### config.mk
export PLATFORM = asap7
export DESIGN_NAME = bpsk_costas_loop
export DESIGN_NICKNAME = d
export VERILOG_FILES = /design/src/rtl/bpsk_costas_loop.sv
export SDC_FILE = /design/constraint.sdc
export NUM_CORES = 1
export LEC_CHECK = 0
export BUFFER_PORTS_ARGS = -buffer_cell BUFx4_ASAP7_75t_R
export CAP_MARGIN = 20
export CORE_MARGIN = 0.5
export CORE_UTILIZATION = 35
export CORNER = BC
export CTS_CLUSTER_SIZE = 24
export DETAILED_ROUTE_END_ITERATION = 12
export PLACE_DENSITY = 0.6
export SYNTH_ARGS = -nofsm -noshare
export SYNTH_HDL_FRONTEND = slang
export SYNTH_SLANG_ARGS = --single-unit
### constraint.sdc
# times in ps, capacitances in fF
create_clock -name clk -period 770 [get_ports clk]
set_clock_uncertainty 20 [all_clocks]
set_input_delay 0 -clock clk [delete_from_list [all_inputs] [get_ports clk]]
set_output_delay 0 -clock clk [all_outputs]
set_load 1 [all_outputs]
### src/rtl/bpsk_costas_loop.sv
// bpsk_costas_loop
//   Costas carrier-tracking loop for the BPSK receive path. Received samples
//   are mixed with the NCO cos/sin, integrated and dumped over one symbol
//   (2^lnd accepted samples), turned into a Costas phase error, filtered by
//   a PI loop filter and fed back to the NCO as a new phase increment.
//   Also produces the soft/hard symbol decision and a lock indication.
//
//   Pipeline (enabled cycles after the last accepted sample of a symbol):
//     +1 product registered, +2 dump / sym_valid, +3 error + lock state,
//     +4 phi_inc_o / phi_inc_valid.
//
//   Lock FSM
//     state | meaning
//     ACQ   | acquiring; run counts consecutive good dumps
//     TRACK | locked; run counts consecutive bad dumps
//
// Ports
//   clk, reset         system clock, asynchronous active-high reset
//   clken              clock enable; every register holds while low
//   din, din_valid     signed received sample and its qualifier
//   fsin_i, fcos_i     signed NCO sine / cosine
//   nco_valid          NCO output qualifier
//   phi_inc_o          phase increment to the NCO
//   phi_inc_valid      phi_inc_o updated strobe
//   i_sym              soft symbol (I dump scaled by 2^-lnd)
//   sym_bit            hard decision, 1 when I dump is negative
//   sym_valid          symbol strobe
//   locked             loop lock flag
module bpsk_costas_loop #(
  parameter int             dw       = 10,
  parameter int             mpr      = 10,
  parameter int             apr      = 32,
  parameter int             lnd      = 4,
  parameter int             kp_sh    = 6,
  parameter int             ki_sh    = 12,
  parameter logic [apr-1:0] phi_nom  = 32'h0800_0000,
  parameter int             intlim   = 1 << 24,
  parameter int             lock_cnt = 4
) (
  input  logic                     clk,
  input  logic                     reset,
  input  logic                     clken,
  input  logic signed [dw-1:0]     din,
  input  logic                     din_valid,
  input  logic signed [mpr-1:0]    fsin_i,
  input  logic signed [mpr-1:0]    fcos_i,
  input  logic                     nco_valid,
  output logic [apr-1:0]           phi_inc_o,
  output logic                     phi_inc_valid,
  output logic signed [dw+mpr-1:0] i_sym,
  output logic                     sym_bit,
  output logic                     sym_valid,
  output logic                     locked
);

  localparam int pw = dw + mpr;
  localparam int aw = pw + lnd;
  localparam int rw = $clog2(lock_cnt + 1);
  localparam logic signed [apr:0] lim_pos = (apr+1)'(intlim);
  localparam logic signed [apr:0] lim_neg = -lim_pos;

  // ---------------- stage 1: mixer ----------------
  logic                 accept;
  logic [lnd-1:0]       cnt;
  logic signed [pw-1:0] mul_i, mul_q, prod_i, prod_q;
  logic                 prod_vld, prod_last;

  assign accept = din_valid & nco_valid;
  assign mul_i  = pw'(din) * pw'(fcos_i);
  assign mul_q  = pw'(din) * pw'(fsin_i);

  always_ff @(posedge clk or posedge reset) begin
    if (reset) begin
      cnt       <= '0;
      prod_i    <= '0;
      prod_q    <= '0;
      prod_vld  <= 1'b0;
      prod_last <= 1'b0;
    end else if (clken) begin
      prod_vld <= accept;
      if (accept) begin
        prod_i    <= mul_i;
        prod_q    <= -mul_q;
        prod_last <= (cnt == {lnd{1'b1}});
        cnt       <= cnt + lnd'(1);
      end
    end
  end

  // ---------------- stage 2: integrate and dump ----------------
  logic signed [aw-1:0] acc_i, acc_q, dump_i, dump_q, sum_i, sum_q;

  assign sum_i = acc_i + aw'(prod_i);
  assign sum_q = acc_q + aw'(prod_q);

  always_ff @(posedge clk or posedge reset) begin
    if (reset) begin
      acc_i     <= '0;
      acc_q     <= '0;
      dump_i    <= '0;
      dump_q    <= '0;
      sym_valid <= 1'b0;
    end else if (clken) begin
      sym_valid <= prod_vld & prod_last;
      if (prod_vld) begin
        if (prod_last) begin
          dump_i <= sum_i;
          dump_q <= sum_q;
          acc_i  <= '0;
          acc_q  <= '0;
        end else begin
          acc_i <= sum_i;
          acc_q <= sum_q;
        end
      end
    end
  end

  assign i_sym   = dump_i[aw-1:lnd];
  assign sym_bit = dump_i[aw-1];

  // ---------------- stage 3: Costas error and lock ----------------
  logic signed [pw-1:0]  q_sh, q_neg, err;
  logic signed [aw+2:0]  i_ext, q_ext, i_abs, q_abs;
  logic                  good;
  logic signed [apr-1:0] e_reg;
  logic                  e_vld;

  // The most-negative scaled Q has no positive twin; pin it to max.
  assign q_sh  = dump_q[aw-1:lnd];
  assign q_neg = (q_sh == {1'b1, {(pw-1){1'b0}}}) ? {1'b0, {(pw-1){1'b1}}} : -q_sh;
  assign err   = dump_i[aw-1] ? q_neg : q_sh;

  // Three guard bits so |x| and 2*|Q| never overflow the compare.
  assign i_ext = (aw+3)'(dump_i);
  assign q_ext = (aw+3)'(dump_q);
  assign i_abs = i_ext[aw+2] ? -i_ext : i_ext;
  assign q_abs = q_ext[aw+2] ? -q_ext : q_ext;
  assign good  = i_abs > (q_abs <<< 1);

  typedef enum logic {ACQ, TRACK} lock_state_t;
  lock_state_t   state, state_nx;
  logic [rw-1:0] run, run_nx;

  always_ff @(posedge clk or posedge reset) begin
    if (reset) begin
      e_reg <= '0;
      e_vld <= 1'b0;
      state <= ACQ;
      run   <= '0;
    end else if (clken) begin
      e_vld <= sym_valid;
      if (sym_valid) e_reg <= apr'(err);
      state <= state_nx;
      run   <= run_nx;
    end
  end

  always_comb begin
    state_nx = state;
    run_nx   = run;
    if (sym_valid) begin
      unique case (state)
        ACQ: begin
          if (good) begin
            if (run == rw'(lock_cnt - 1)) begin
              state_nx = TRACK;
              run_nx   = '0;
            end else begin
              run_nx = run + rw'(1);
            end
          end else begin
            run_nx = '0;
          end
        end
        TRACK: begin
          if (!good) begin
            if (run == rw'(lock_cnt - 1)) begin
              state_nx = ACQ;
              run_nx   = '0;
            end else begin
              run_nx = run + rw'(1);
            end
          end else begin
            run_nx = '0;
          end
        end
        default: begin
          state_nx = ACQ;
          run_nx   = '0;
        end
      endcase
    end
  end

  assign locked = (state == TRACK);

  // ---------------- stage 4: PI loop filter ----------------
  logic signed [apr-1:0] integ, integ_nx, e_ki, e_kp;
  logic signed [apr:0]   integ_sum;
  logic [apr-1:0]        phi_nx;

  assign e_ki      = e_reg >>> ki_sh;
  assign e_kp      = e_reg >>> kp_sh;
  assign integ_sum = (apr+1)'(integ) + (apr+1)'(e_ki);

  always_comb begin
    if (integ_sum > lim_pos)      integ_nx = lim_pos[apr-1:0];
    else if (integ_sum < lim_neg) integ_nx = lim_neg[apr-1:0];
    else                          integ_nx = integ_sum[apr-1:0];
  end

  assign phi_nx = phi_nom + integ_nx + e_kp;

  always_ff @(posedge clk or posedge reset) begin
    if (reset) begin
      integ         <= '0;
      phi_inc_o     <= phi_nom;
      phi_inc_valid <= 1'b0;
    end else if (clken) begin
      phi_inc_valid <= e_vld;
      if (e_vld) begin
        integ     <= integ_nx;
        phi_inc_o <= phi_nx;
      end
    end
  end

endmodule

* Word level (Yosys, flattened, before mapping)
Index checks and enable logic that the tools add are counted.
** Word-level totals
- Register bits :: 233
- Latch bits :: 0
- RAM bits :: 0
- Memory bits (read-only) :: 0
- Input port bits :: 35
- Output and inout bits :: 56
- Word-level logic and storage cells :: 61
- Memories kept :: 0
** Operators by class
- $add $sub $neg :: 11
- $mul :: 2
- Divide/modulo/power cells :: 0
- Magnitude comparators :: 3
- Equal/unequal tests :: 3
- Shift operators :: 0
- Muxes and demuxes :: 17
- Bitwise gates (word level) :: 3
- Reductions and logical operators :: 5
** Operator list (number)
- $mux W32 :: 2
- $add A24 B20 Y24 :: 2
- $mux W24 :: 2
- $mul A10 B10 Y20 :: 2
- $mux W20 :: 2
- $neg A20 Y20 :: 2
- $add A32 B8 Y33 :: 1
- $gt A33 B26 Y1 const B :: 1
- $lt A33 B25 Y1 const B :: 1
- $add A28 B32 Y32 const A :: 1
- $add A32 B32 Y32 :: 1
- $gt A27 B27 Y1 :: 1
- $mux W27 :: 1
- $neg A24 Y27 :: 1
- $mux W26 :: 1
- $neg A24 Y26 :: 1
- $eq A20 B20 Y1 const B :: 1
- $mux W3 :: 3
- $reduce_and A2 Y1 :: 4
- $pmux W3 S2 :: 1
- $add A4 B1 Y4 const B :: 1
- $eq A4 B4 Y1 const B :: 1
- $mux W1 :: 4
- $add A3 B1 Y3 const B :: 1
- other kinds (5) :: 6

* Logic depth before layout (Yosys ltp)
Gate-level depths: netlist of the first run.
- Word-level depth :: 6
- Gate-level depth with buffers :: 32
- Depth with buffers taken out :: 32

* Least setup slack after synthesis of the first run
No wires, ideal clock.
- Kind :: register to register
- From :: reg e_reg[13]
- To :: reg phi_inc_o[23]
- Setup time :: 14.7 ps
- Arrival :: 665.2 ps
- Required time :: 735.3 ps
- Path slack :: 70.1 ps
- Stages on the path, launching flop included :: 28
- Path buffers :: 3
- Period minus slack after synthesis :: 699.9 ps
- Cells stage by stage :: DFFASRHQNx1 > OA211x2 > OR5x1 > AOI221x1 > AOI211x1 > OAI21x1 > INVx3 > FAx1 > BUFx2 > AND4x1 > NAND3x1 > OR5x1 > OR5x1 > OR5x2 > NAND2x2 > BUFx2 > BUFx2 > AND2x2 > XNOR2x2 > FAx1 > INVx1 > MAJx2 > MAJx2 > AO31x2 > AOI211x1 > OA21x2 > XNOR2x2 > OA21x2
** Between the ends
- Cells in the longest elaborated chain, start to end :: 6
- Elaborated cells between the ends (all ways) :: 7
- Those cells by class :: add/sub: 3; order compare: 2; mux: 2
** Ends and longest elaborated chain
- start: declaration :: RTL line 126 : logic signed [apr-1:0] e_reg;
- start signal: assignment :: RTL line 153 : if (sym_valid) e_reg <= apr'(err);
- $add A32 B8 Y33 :: RTL line 205 : assign integ_sum = (apr+1)'(integ) + (apr+1)'(e_ki);
- $lt A33 B25 Y1 :: RTL line 209 : else if (integ_sum < lim_neg) integ_nx = lim_neg[apr-1:0];
- $mux W32 :: RTL line 209
- $mux W32 :: RTL line 208 : if (integ_sum > lim_pos) integ_nx = lim_pos[apr-1:0];
- $add A28 B32 Y32 :: RTL line 213 : assign phi_nx = phi_nom + integ_nx + e_kp;
- $add A32 B32 Y32 (*) :: RTL line 213
- end signal: assignment :: RTL line 218 : phi_inc_o <= phi_nom;
- end signal: assignment :: RTL line 224 : phi_inc_o <= phi_nx;
- end: declaration :: RTL line 48 : output logic [apr-1:0] phi_inc_o,
Mark *: on every way between the ends. The rest lies on a longest branch, timed or not.
A chain may end at the register's enable or synchronous reset.

* Worst setup path in the final report of the first run
- From :: reg, netlist name e_reg[19]
- To :: reg phi_inc_o[27]
** Between the ends
- Cells in the longest elaborated chain, start to end :: 6
- Elaborated cells between the ends (all ways) :: 7
- Those cells by class :: add/sub: 3; order compare: 2; mux: 2
** Ends and longest elaborated chain (RTL line)
- $add A32 B8 Y33 :: 205
- $lt A33 B25 Y1 :: 209
- $mux W32 :: 209
- $mux W32 :: 208
- $add A28 B32 Y32 :: 213
- $add A32 B32 Y32 (*) :: 213
Marks and branches as above.

==> results of run 1 <==
==> how the worst max path moves through the flow <==
| stage | start | end | slack [ps] |
|---|---|---|---|
| floorplan | e_reg[13] | phi_inc_o[23] | 70 |
| global placement | e_reg[13] | phi_inc_o[27] | 51 |
| detailed placement | e_reg[13] | phi_inc_o[27] | 43 |
| CTS | e_reg[13] | phi_inc_o[27] | 41 |
| global route | e_reg[19] | phi_inc_o[27] | 17 |
| finish | e_reg[19] | phi_inc_o[27] | 30 |
==> per-stage QoR <==
step	std cells	worst slack (ps)	power [W]	hold slack (ps)	utilization
after floorplan	3278	70.1	0.00565	11.3	-
final	3545	29.9	0.00645	4.05	0.373
after global placement	3477	51.2	0.00610	13.2	0.365
after detailed placement	3477	43.3	0.00611	13.4	0.365
after global routing	3545	17.5	0.00669	2.74	0.373
after CTS	3545	40.9	0.00647	1.43	0.373
==> metal layers <==
layer / vias to the layer above / share of wire / global-route usage
M1: 9756 / - / -
M2: 15182 / 0.38 / 0.189
M3: 1002 / 0.55 / 0.186
M4: 112 / 0.056 / 0.0103
M5: 0 / 0.014 / 0.00908
M6: 0 / 0 / 0
M7: - / 0 / 0
==> worst max-delay path, cell delays in order (launching register included) <==
cell	delay, ps
DFFASRHQNx1	49
BUFx6f	27
OR5x1	51
AO221x1	23
OA211x2	27
OAI21x1	10
INVx3	13
FAx1	17
BUFx3	23
AND4x1	28
NAND3x1	8
OR5x1	34
OR5x1	33
OR5x2	55
AO21x1	30
XNOR2x2	25
AND3x1	23
FAx1	18
INVx1	14
MAJx2	20
MAJx2	19
AO31x2	21
AOI211x1	28
OA21x2	26
OA211x2	25
AOI21x1	11
==> what timing repair did <==
action,CTS,global route
endpoints found under the hold margin,102,0
resized for setup,0,0
hold buffers,44,0
==> power groups by stage <==
stage / Combinational (W) / Clock [W] / Sequential [W]
3_3_place_gp: 0.00513 / 0 / 0.000962
6_report: 0.00515 / 0.000347 / 0.000954
4_1_cts: 0.00515 / 0.000355 / 0.000955
5_1_grt: 0.00535 / 0.000367 / 0.000972
3_5_place_dp: 0.00514 / 0 / 0.000965
2_1_floorplan: 0.00480 / 0 / 0.000847
==> Yosys cell counts (2+ instances only) <==
cell type	instances	area share
INVx2	2	0.00030
AO32x1	19	0.0058
AOI21x1	54	0.016
AOI22x1	22	0.0084
OR2x2	62	0.014
AND4x1	41	0.011
OA21x2	164	0.044
OAI21x1	55	0.017
OR3x1	86	0.020
DFFASRHQNx1	215	0.21
AO31x2	2	0.0012
NOR2x1	105	0.024
AND3x1	99	0.023
AND2x2	252	0.058
INVx1	397	0.045
BUFx2	205	0.039
XNOR2x2	265	0.11
AO21x1	188	0.043
AOI211x1	12	0.0055
AND5x1	27	0.0082
NOR3x1	7	0.0029
OA22x2	10	0.0038
AOI221x1	2	0.0011
OAI22x1	18	0.0069
NAND3x1	9	0.0038
NAND2x1	199	0.045
AO211x2	4	0.0024
MAJx2	113	0.039
OA31x2	5	0.0029
OA211x2	29	0.0088
AO221x1	21	0.0080
BUFx6f	4	0.0015
BUFx3	5	0.0011
FAx1	177	0.094
OR4x1	16	0.0043
OR5x1	18	0.0055
XOR2x2	121	0.051
AO22x1	17	0.0058
==> cell type report <==
type | count | share of cell area
Multi-Input combinational cell | 2229 | 0.661
Tie cell | 219 | 0.0236
Inverter | 400 | 0.0434
Clock buffer | 19 | 0.0122
Tap cell | 306 | 0.0220
Sequential cell | 215 | 0.201
Clock inverter | 5 | 0.00180
Timing Repair Buffer | 152 | 0.0348
==> kinds of logic (layout without fill, tap and decap cells) <==
| kind of cell | Yosys count | in the layout |
|---|---|---|
| xor+xnor | 387 | 387 |
| compound gates | 628 | 628 |
| other cells | 2 | 219 |
| fa+ha+maj | 290 | 290 |
| buf+inv | 615 | 576 |
| simple gates | 924 | 924 |
| flops | 215 | 215 |
==> run metrics, run 1 <==
outcome finished, final reports clean; Worst-Margin Slew 238 ps; critical path class flip-flop to flip-flop; post-route cell area 405 um2; top flop regs phi_inc_o: 27 flops, integ: 26 flops; vias per cell 7.35; Leakage 263 nW; largest net degree at the start of global routing 113; GPL Wtd Cong 0.570; initial drt markers 682; first-pass GRT wire length 12500 um; DP HPWL ~6000 um; sequential share of power 0.148; hold path depth 7; DP Area 396 um2; Finish-stage setup viols 0; unrepaired setup endpoints after global routing false; # clock sinks 215; Worst Path Arrival between 700 and 800 ps; fin nets 3444; Root Buffer Master BUFx8; Synth Register Bits 215; Logic pwr share 0.798; Final Critical Period 740 ps; total grt overflow 0; Slew Limit Headroom 0.256; Fmax achieved 1350 MHz; CP required between 700 and 800 ps; Hold EP prod_i[2]; main combinational cell family by area after synthesis simple AND/OR/NAND/NOR gates; crit start category flip-flop; via count ~26000; Yosys warnings 1; cell count after synthesis 3061; Setup crit end kind flip-flop; Int Pwr 0.00369 W; setup tns final 0 ps; crit path max fanout 70; vias in the first global route 23903; Main synth FF type DFFASRHQNx1; Biggest register phi_inc_o; total CTS buffers 15; Detailed Route WL around 8000 um; Mapped Area ~380 um2; CTS clk-pin slew, worst paths roughly 14 ps; Seq/Total Area, Yosys 0.213; most frequent cells in the layout INVx1, XNOR2x2, AND2x2; switching power roughly 0.0028 W; diode count 0; reg2reg end phi_inc_o[27]; post-synthesis simple-gate area fraction 0.221; final cycle utilization of the critical path 0.961; Avg WL per Cell 2.24 um; pwr/cell area 15900 nW/um2; WL M4 445 um; complex-gate fraction of the synthesized area 0.183; Global Route Usage Sum 0.0822; Starting Density 0.352; Ports 91; hold wc startpoint din_valid; Post-CTS Setup Repair Bufs 0; # DRC 0; Skew-Pair Late Insertion Delay around 66 ps; VDD IR max 4.17 mV; Final Hold Fails 0; clock share of power 0.054; Area Growth Syn to Fin 5.81%; Layout fillers 5527; max_cap viols 0; full die area ~1200 um2; Clock Path Buffers 3; post-route ant nets 0; Largest register FFs 27; commonest non-fill, non-tap cell in the layout INVx1; die height ~34 um; average size of a mapped cell 0.125 um2; adder-cell share of the synthesized area 0.133; WL M2 between 3000 and 4000 um; I/O Buffers 86; Core Area 1090 um2; WL M3 4340 um; reg2reg path depth 25; post-synthesis async set-or-reset flop share 1.00; worst reg2reg setup slack 30 ps; xor/xnor share of the synthesized area 0.162; post-synth cell types 52; Hold Path Class primary input to flip-flop; H-tree depth 1; CTS tree done; layout cell share with drive strength beyond 1 0.376; FF-to-FF Start e_reg[19]; multi-input logic area around 270 um2; row count between 100 and 150; register area 81.5 um2; die width about 34 um; drt pass-1 iters 4; Max Transition Viols Final 0; switch share 0.427
Power figures use the tool's default switching activity.
==> run 2, diff against run 1 <==
--- a/config.mk
+++ b/config.mk
@@ -8,11 +8,11 @@
 export BUFFER_PORTS_ARGS = -buffer_cell BUFx4_ASAP7_75t_R
 export CAP_MARGIN = 20
 export CORE_MARGIN = 0.5
-export CORE_UTILIZATION = 35
+export CORE_UTILIZATION = 30
 export CORNER = BC
 export CTS_CLUSTER_SIZE = 24
 export DETAILED_ROUTE_END_ITERATION = 12
-export PLACE_DENSITY = 0.6
+export PLACE_DENSITY = 0.56
 export SYNTH_ARGS = -nofsm -noshare
 export SYNTH_HDL_FRONTEND = slang
 export SYNTH_SLANG_ARGS = --single-unit
==> constraint.sdc (replaced) <==
# times in ps, capacitances in fF
create_clock -name clk -period 660 [get_ports clk]
set_clock_uncertainty 20 [all_clocks]
set_input_delay 0 -clock clk [delete_from_list [all_inputs] [get_ports clk]]
set_output_delay 0 -clock clk [all_outputs]
set_load 1 [all_outputs]
==> run metrics, run 2 (same netlist as run 1, synthesis figures left out) <==
cell mode on critical path MAJx2 (was OR5x1); CP max stage cell DFFASRHQNx1 (was OR5x2); Leakage 270 nW (was 263 nW); CTS tree done (unchanged); total CTS buffers 14 (was 15); total power 0.00762 W (was 0.00645 W); commonest non-fill, non-tap cell in the layout INVx1 (unchanged); outcome finished, final reports clean (unchanged); Root Buffer Master BUFx8 (unchanged); Clock Path Buffers 3 (unchanged); Finish-stage setup viols 0 (unchanged); Biggest register phi_inc_o (unchanged); Starting Density 0.301 (was 0.352); die width 36.7 um (was 34.1 um); # clock sinks 215 (unchanged); top flop regs phi_inc_o: 27 flops, integ: 26 flops (unchanged); Detailed Route WL 8320 um (was 7940 um); first-pass GRT wire length 12900 um (was 12500 um); Final Critical Period 646 ps (was 740 ps); I/O Buffers 86 (unchanged); vias in the first global route 23680 (was 23903); total grt overflow 0 (unchanged); diode count 0 (unchanged); Layout fillers 6003 (was 5527); via count 26453 (was 26052); Ports 91 (unchanged); PnR worst setup slack 14.3 ps (was 29.9 ps); Global Route Usage Sum 0.0731 (was 0.0822); full die area 1350 um2 (was 1160 um2); VDD IR max 4.54 mV (was 4.17 mV); CTS clk-pin slew, worst paths 14 ps (about the same); largest net degree at the start of global routing 74 (was 113); drt pass-1 iters 4 (unchanged); die height 36.7 um (was 34.1 um); vias per cell 7.27 (was 7.35); slowest cell delay on critical path 46 ps (was 55 ps); final cycle utilization of the critical path 0.978 (was 0.961); layout cell share with drive strength beyond 1 0.390 (was 0.376); fin nets 3513 (was 3444); Area Growth Syn to Fin 7.77% (was 5.81%); unrepaired setup endpoints after global routing true (was false); # DRC 0 (unchanged); DP HPWL 6390 um (was 6070 um); most frequent cells in the layout INVx1, XNOR2x2, AND2x2 (unchanged); Setup crit end kind flip-flop (unchanged); Core Area 1270 um2 (was 1090 um2); CP required 691 ps (was 799 ps); Largest register FFs 27 (unchanged); Slew Limit Headroom 0.219 (was 0.256); Avg WL per Cell 2.29 um (was 2.24 um); initial drt markers 669 (was 682); Hold WS 1.07 ps (was 4.05 ps); Fmax achieved 1550 MHz (was 1350 MHz); crit path max fanout 3 (was 70); H-tree depth 1 (unchanged); Max Transition Viols Final 0 (unchanged); crit start category flip-flop (unchanged); worst reg2reg setup slack 14 ps (was 30 ps); Worst-Margin Slew 250 ps (was 238 ps); critical path class flip-flop to flip-flop (unchanged); GPL Wtd Cong 0.569 (was 0.570); Skew-Pair Late Insertion Delay 68 ps (was 66 ps); max_cap viols 0 (unchanged); pwr/cell area 18500 nW/um2 (was 15900 nW/um2); post-route ant nets 0 (unchanged); row count 132 (was 122); DP Worst Slack 3.85 ps (was 43.3 ps); Hold Path Class primary input to async pin (was primary input to flip-flop); Final Hold Fails 0 (unchanged); setup tns final 0 ps (unchanged); Worst Path Arrival 676 ps (was 769 ps); fin util 0.325 (was 0.373)
-- run 2: timing repair --
| item | 4_1_cts | 5_1_grt |
|---|---|---|
| endpoints found under the hold margin | 125 | 0 |
| setup buffers | 0 | 16 |
| hold buffers | 42 | 0 |
| setup endpoints to repair | 0 | 9 |
| gates resized for setup | 0 | 5 |
-- run 2: per-stage QoR --
stage / area (um2) / cells
2_1_floorplan: 393 / 3278
3_3_place_gp: 402 / 3557
3_5_place_dp: 402 / 3557
4_1_cts: 411 / 3623
5_1_grt: 413 / 3640
6_report: 413 / 3640
-- run 2: power by group --
group / switching (W) / internal, W / leakage (nW)
Combinational: 0.00274 / 0.00337 / 239
Clock: 0.000192 / 0.000232 / 5.57
Sequential: 0.000301 / 0.000788 / 25.6
-- run 2: cell type report --
| cell class | count | area, um2 | area share |
|---|---|---|---|
| clock buffers | 21 | 5.44 | 0.0132 |
| clock inverters | 3 | 0.510 | 0.00124 |
| inverters | 400 | 17.6 | 0.0427 |
| multi-input cells | 2229 | 268 | 0.649 |
| flip-flops and latches | 215 | 81.5 | 0.198 |
| well taps | 331 | 9.65 | 0.0234 |
| tie cells | 219 | 9.58 | 0.0232 |
| repair buffers | 222 | 20.4 | 0.0494 |
-- run 2: metal layers --
layer | global-route usage | share of wire | routed length [um] | up-vias
M1 | - | - | - | 9897
M2 | 0.171 | 0.39 | 3250 | 15483
M3 | 0.162 | 0.54 | 4450 | 972
M4 | 0.0110 | 0.061 | 505 | 97
M5 | 0.00789 | 0.013 | 105 | 2
M6 | 0 | 0 | 0 | 2
M7 | 0.000533 | 0.00072 | 6 | -
-- run 2: worst max-delay path: cells and delay by family, from the launching register on --
| family | cells | cell delay, ps |
|---|---|---|
| fa+ha+maj | 18 | 359 |
| buf+inv | 7 | 84 |
| compound gates | 4 | 66 |
| flops | 1 | 46 |
| simple gates | 2 | 33 |
| xor+xnor | 1 | 21 |
-- run 2: path summary, 6_finish.rpt --
path / startpoint / to / cells after the start
worst max-delay path: acc_q[1] / dump_q[23] / 32
worst min-delay path: reset / dump_q[18] / 7
worst max register to register: acc_q[1] / dump_q[23] / 32
worst min register to register: acc_i[5] / acc_i[5] / 1
max in group asynchronous: reset / integ[13] / 7
min in group clk: din[9] / prod_q[19] / 5
==> run 3, diff against run 2 <==
--- a/config.mk
+++ b/config.mk
@@ -5,6 +5,7 @@
 export SDC_FILE = /design/constraint.sdc
 export NUM_CORES = 1
 export LEC_CHECK = 0
+export ABC_AREA = 1
 export BUFFER_PORTS_ARGS = -buffer_cell BUFx4_ASAP7_75t_R
 export CAP_MARGIN = 20
 export CORE_MARGIN = 0.5
==> run metrics, run 3 <==
outcome finished, final reports clean (unchanged); Yosys top cell by area DFFASRHQNx1 (unchanged); Slew Limit Headroom 0.323 (was 0.219); critical path class flip-flop to flip-flop (unchanged); largest net degree at the start of global routing 75 (was 74); top flop regs phi_inc_o: 27 flops, integ: 26 flops (unchanged); # DRC 0 (unchanged); post-route ant nets 0 (unchanged); Worst path depth 35 (was 32); first-pass GRT wire length 12200 um (was 12900 um); diode count 0 (unchanged); vias per cell 6.45 (was 7.27); Detailed Route WL 7590 um (was 8320 um); Avg WL per Cell 1.97 um (was 2.29 um); fin nets 3726 (was 3513); CP max stage cell DFFASRHQNx1 (unchanged); Seq/Total Area, Yosys 0.210 (was 0.213); Worst-Margin Slew 217 ps (was 250 ps); max_cap viols 0 (unchanged); Skew-Pair Late Insertion Delay 67 ps (was 68 ps); CTS tree done (unchanged); Starting Density 0.301 (about the same); drt pass-1 iters 4 (unchanged); die height 37.0 um (was 36.7 um); Placed Cells 3783 (was 3557); post-synth cell types 46 (was 52); Non-Filler Instances 3855 (was 3640); final cycle utilization of the critical path 0.952 (was 0.978); CP bufs+invs 5 (was 7); crit start category flip-flop (unchanged); slowest cell delay on critical path 42 ps (was 46 ps); routing usage on M4 0.00899 (was 0.0110); WL M2 3090 um (was 3250 um); GPL Wtd Cong 0.565 (was 0.569); via count 24876 (was 26453); multi-input logic area 269 um2 (was 268 um2); commonest non-fill, non-tap cell in the layout INVx1 (unchanged); M3 Use GR 0.152 (was 0.162); average size of a mapped cell 0.119 um2 (was 0.125 um2); reg2reg path depth 35 (was 32); Synth Register Bits 215 (unchanged); initial drt markers 458 (was 669); Max Transition Viols Final 0 (unchanged); Root Buffer Master BUFx8 (unchanged); total CTS buffers 15 (was 14); Synth area leaders DFFASRHQNx1, XOR2x2, FAx1, NOR2x1, NAND2x1 (was DFFASRHQNx1, XNOR2x2, FAx1, AND2x2, XOR2x2); Fmax achieved 1590 MHz (was 1550 MHz); Area Growth Syn to Fin 7.33% (was 7.77%); Ports 91 (unchanged); cell count after synthesis 3266 (was 3061); Hold Path Class primary input to flip-flop (was primary input to async pin); CTS clk-pin slew, worst paths 15 ps (was 14 ps); CP top delay family simple AND/OR/NAND/NOR gates (was adder cells); Layout fillers 6253 (was 6003); register area 81.5 um2 (unchanged); Biggest register phi_inc_o (unchanged); DP Worst Slack 28.0 ps (was 3.85 ps); Mapped Area 389 um2 (was 383 um2); Yosys warnings 1 (unchanged); post-synthesis async set-or-reset flop share 1.00 (unchanged); Finish-stage setup viols 0 (unchanged); H-tree depth 1 (unchanged); Core Area 1290 um2 (was 1270 um2); PnR worst setup slack 31.9 ps (was 14.3 ps); setup tns final 0 ps (unchanged); unrepaired setup endpoints after global routing false (was true); Main synth FF type DFFASRHQNx1 (unchanged); total grt overflow 0 (unchanged); vias in the first global route 23704 (was 23680); Final Hold Fails 0 (unchanged); crit path max fanout 20 (was 3); top-count cell post-synth INVx1 (unchanged); M2 Use GR 0.160 (was 0.171); synth cell count leaders INVx1, NOR2x1, NAND2x1 (was INVx1, XNOR2x2, AND2x2); full die area 1370 um2 (was 1350 um2); WL M4 353 um (was 505 um); Final Critical Period 628 ps (was 646 ps); hold path depth 7; layout cell share with drive strength beyond 1 0.253 (was 0.390); gr busiest metal M2 (unchanged); die width 37.0 um (was 36.7 um); Yosys top cell area share 0.210 (was 0.213); CP required 689 ps (was 691 ps); Global Route Usage Sum 0.0679 (was 0.0731); I/O Buffers 86 (unchanged); DP HPWL 6240 um (was 6390 um); most frequent cells in the layout INVx1, NOR2x1, NAND2x1 (was INVx1, XNOR2x2, AND2x2); cell mode on critical path NAND2x1 (was MAJx2); WL M3 4080 um (was 4450 um); Largest register FFs 27 (unchanged); Setup crit end kind flip-flop (unchanged); row count 133 (was 132); Worst Path Arrival 657 ps (was 676 ps); # clock sinks 215 (unchanged); Clock Path Buffers 3 (unchanged)
==> run 3: per-stage QoR <==
stage / utilization / hold slack (ps) / instance area [um2]
6_report: 0.323 / 2.67 / 417
5_1_grt: 0.323 / 5.25 / 417
4_1_cts: 0.323 / 0.707 / 417
3_5_place_dp: 0.316 / 4.70 / 408
3_3_place_gp: 0.316 / 4.77 / 408
2_1_floorplan: - / -24.7 / 398
==> run 3: final cells by class <==
cell class | instances | area share
inverters | 625 | 0.0662
repair buffers | 153 | 0.0346
clock inverters | 9 | 0.00241
flip-flops and latches | 215 | 0.195
well taps | 333 | 0.0233
multi-input cells | 2285 | 0.644
clock buffers | 16 | 0.0110
tie cells | 219 | 0.0229
==> run 3: cell families (layout without fill, tap and decap cells) <==
family                     Yosys count  count (layout)  share of synthesized area
buffers and inverters              764             803                     0.0996
and+or+nand+nor                   1079            1079                      0.259
adders and majority gates          185             185                     0.0956
AOI/OAI and AO/OA                  647             647                      0.182
xor gates and xnor gates           374             374                      0.155
DFF                                215             215                      0.210
other                                2             219                   0.000225
==> run 3: layer usage <==
layer,up-vias,part of all wire
M7,-,0
M6,0,0
M5,0,0.0079
M4,63,0.047
M3,682,0.54
M2,14246,0.41
M1,9885,-
==> run 3: path summary, 6_finish.rpt <==
| kind | start | endpoint | slack [ps] |
|---|---|---|---|
| worst max register to register | e_reg[19] | phi_inc_o[17] | 32 |
| worst max-delay path | e_reg[19] | phi_inc_o[17] | 32 |
| min in group asynchronous | reset | dump_q[1] | 8 |
| worst min-delay path | clken | e_vld | 3 |
| worst min register to register | run[2] | run[2] | 17 |
| max in group asynchronous | reset | phi_inc_o[27] | 478 |
==> run 3: timing repair <==
item | in CTS | in global routing
setup buffers | 0 | 1
hold endpoints to repair | 184 | 0
hold buffers | 46 | 0
endpoints found under the setup margin | 0 | 2
gates resized for setup | 0 | 4
==> run 3: tightest hold or removal path: cells and delay by family <==
family | cells | cell delay [ps]
AO/OA/AOI/OAI | 1 | 8
buffers and inverters | 6 | 89
Power of run 3 is not shown: default switching activity piles up to over one toggle a cycle in this logic, so the estimate is an artifact.
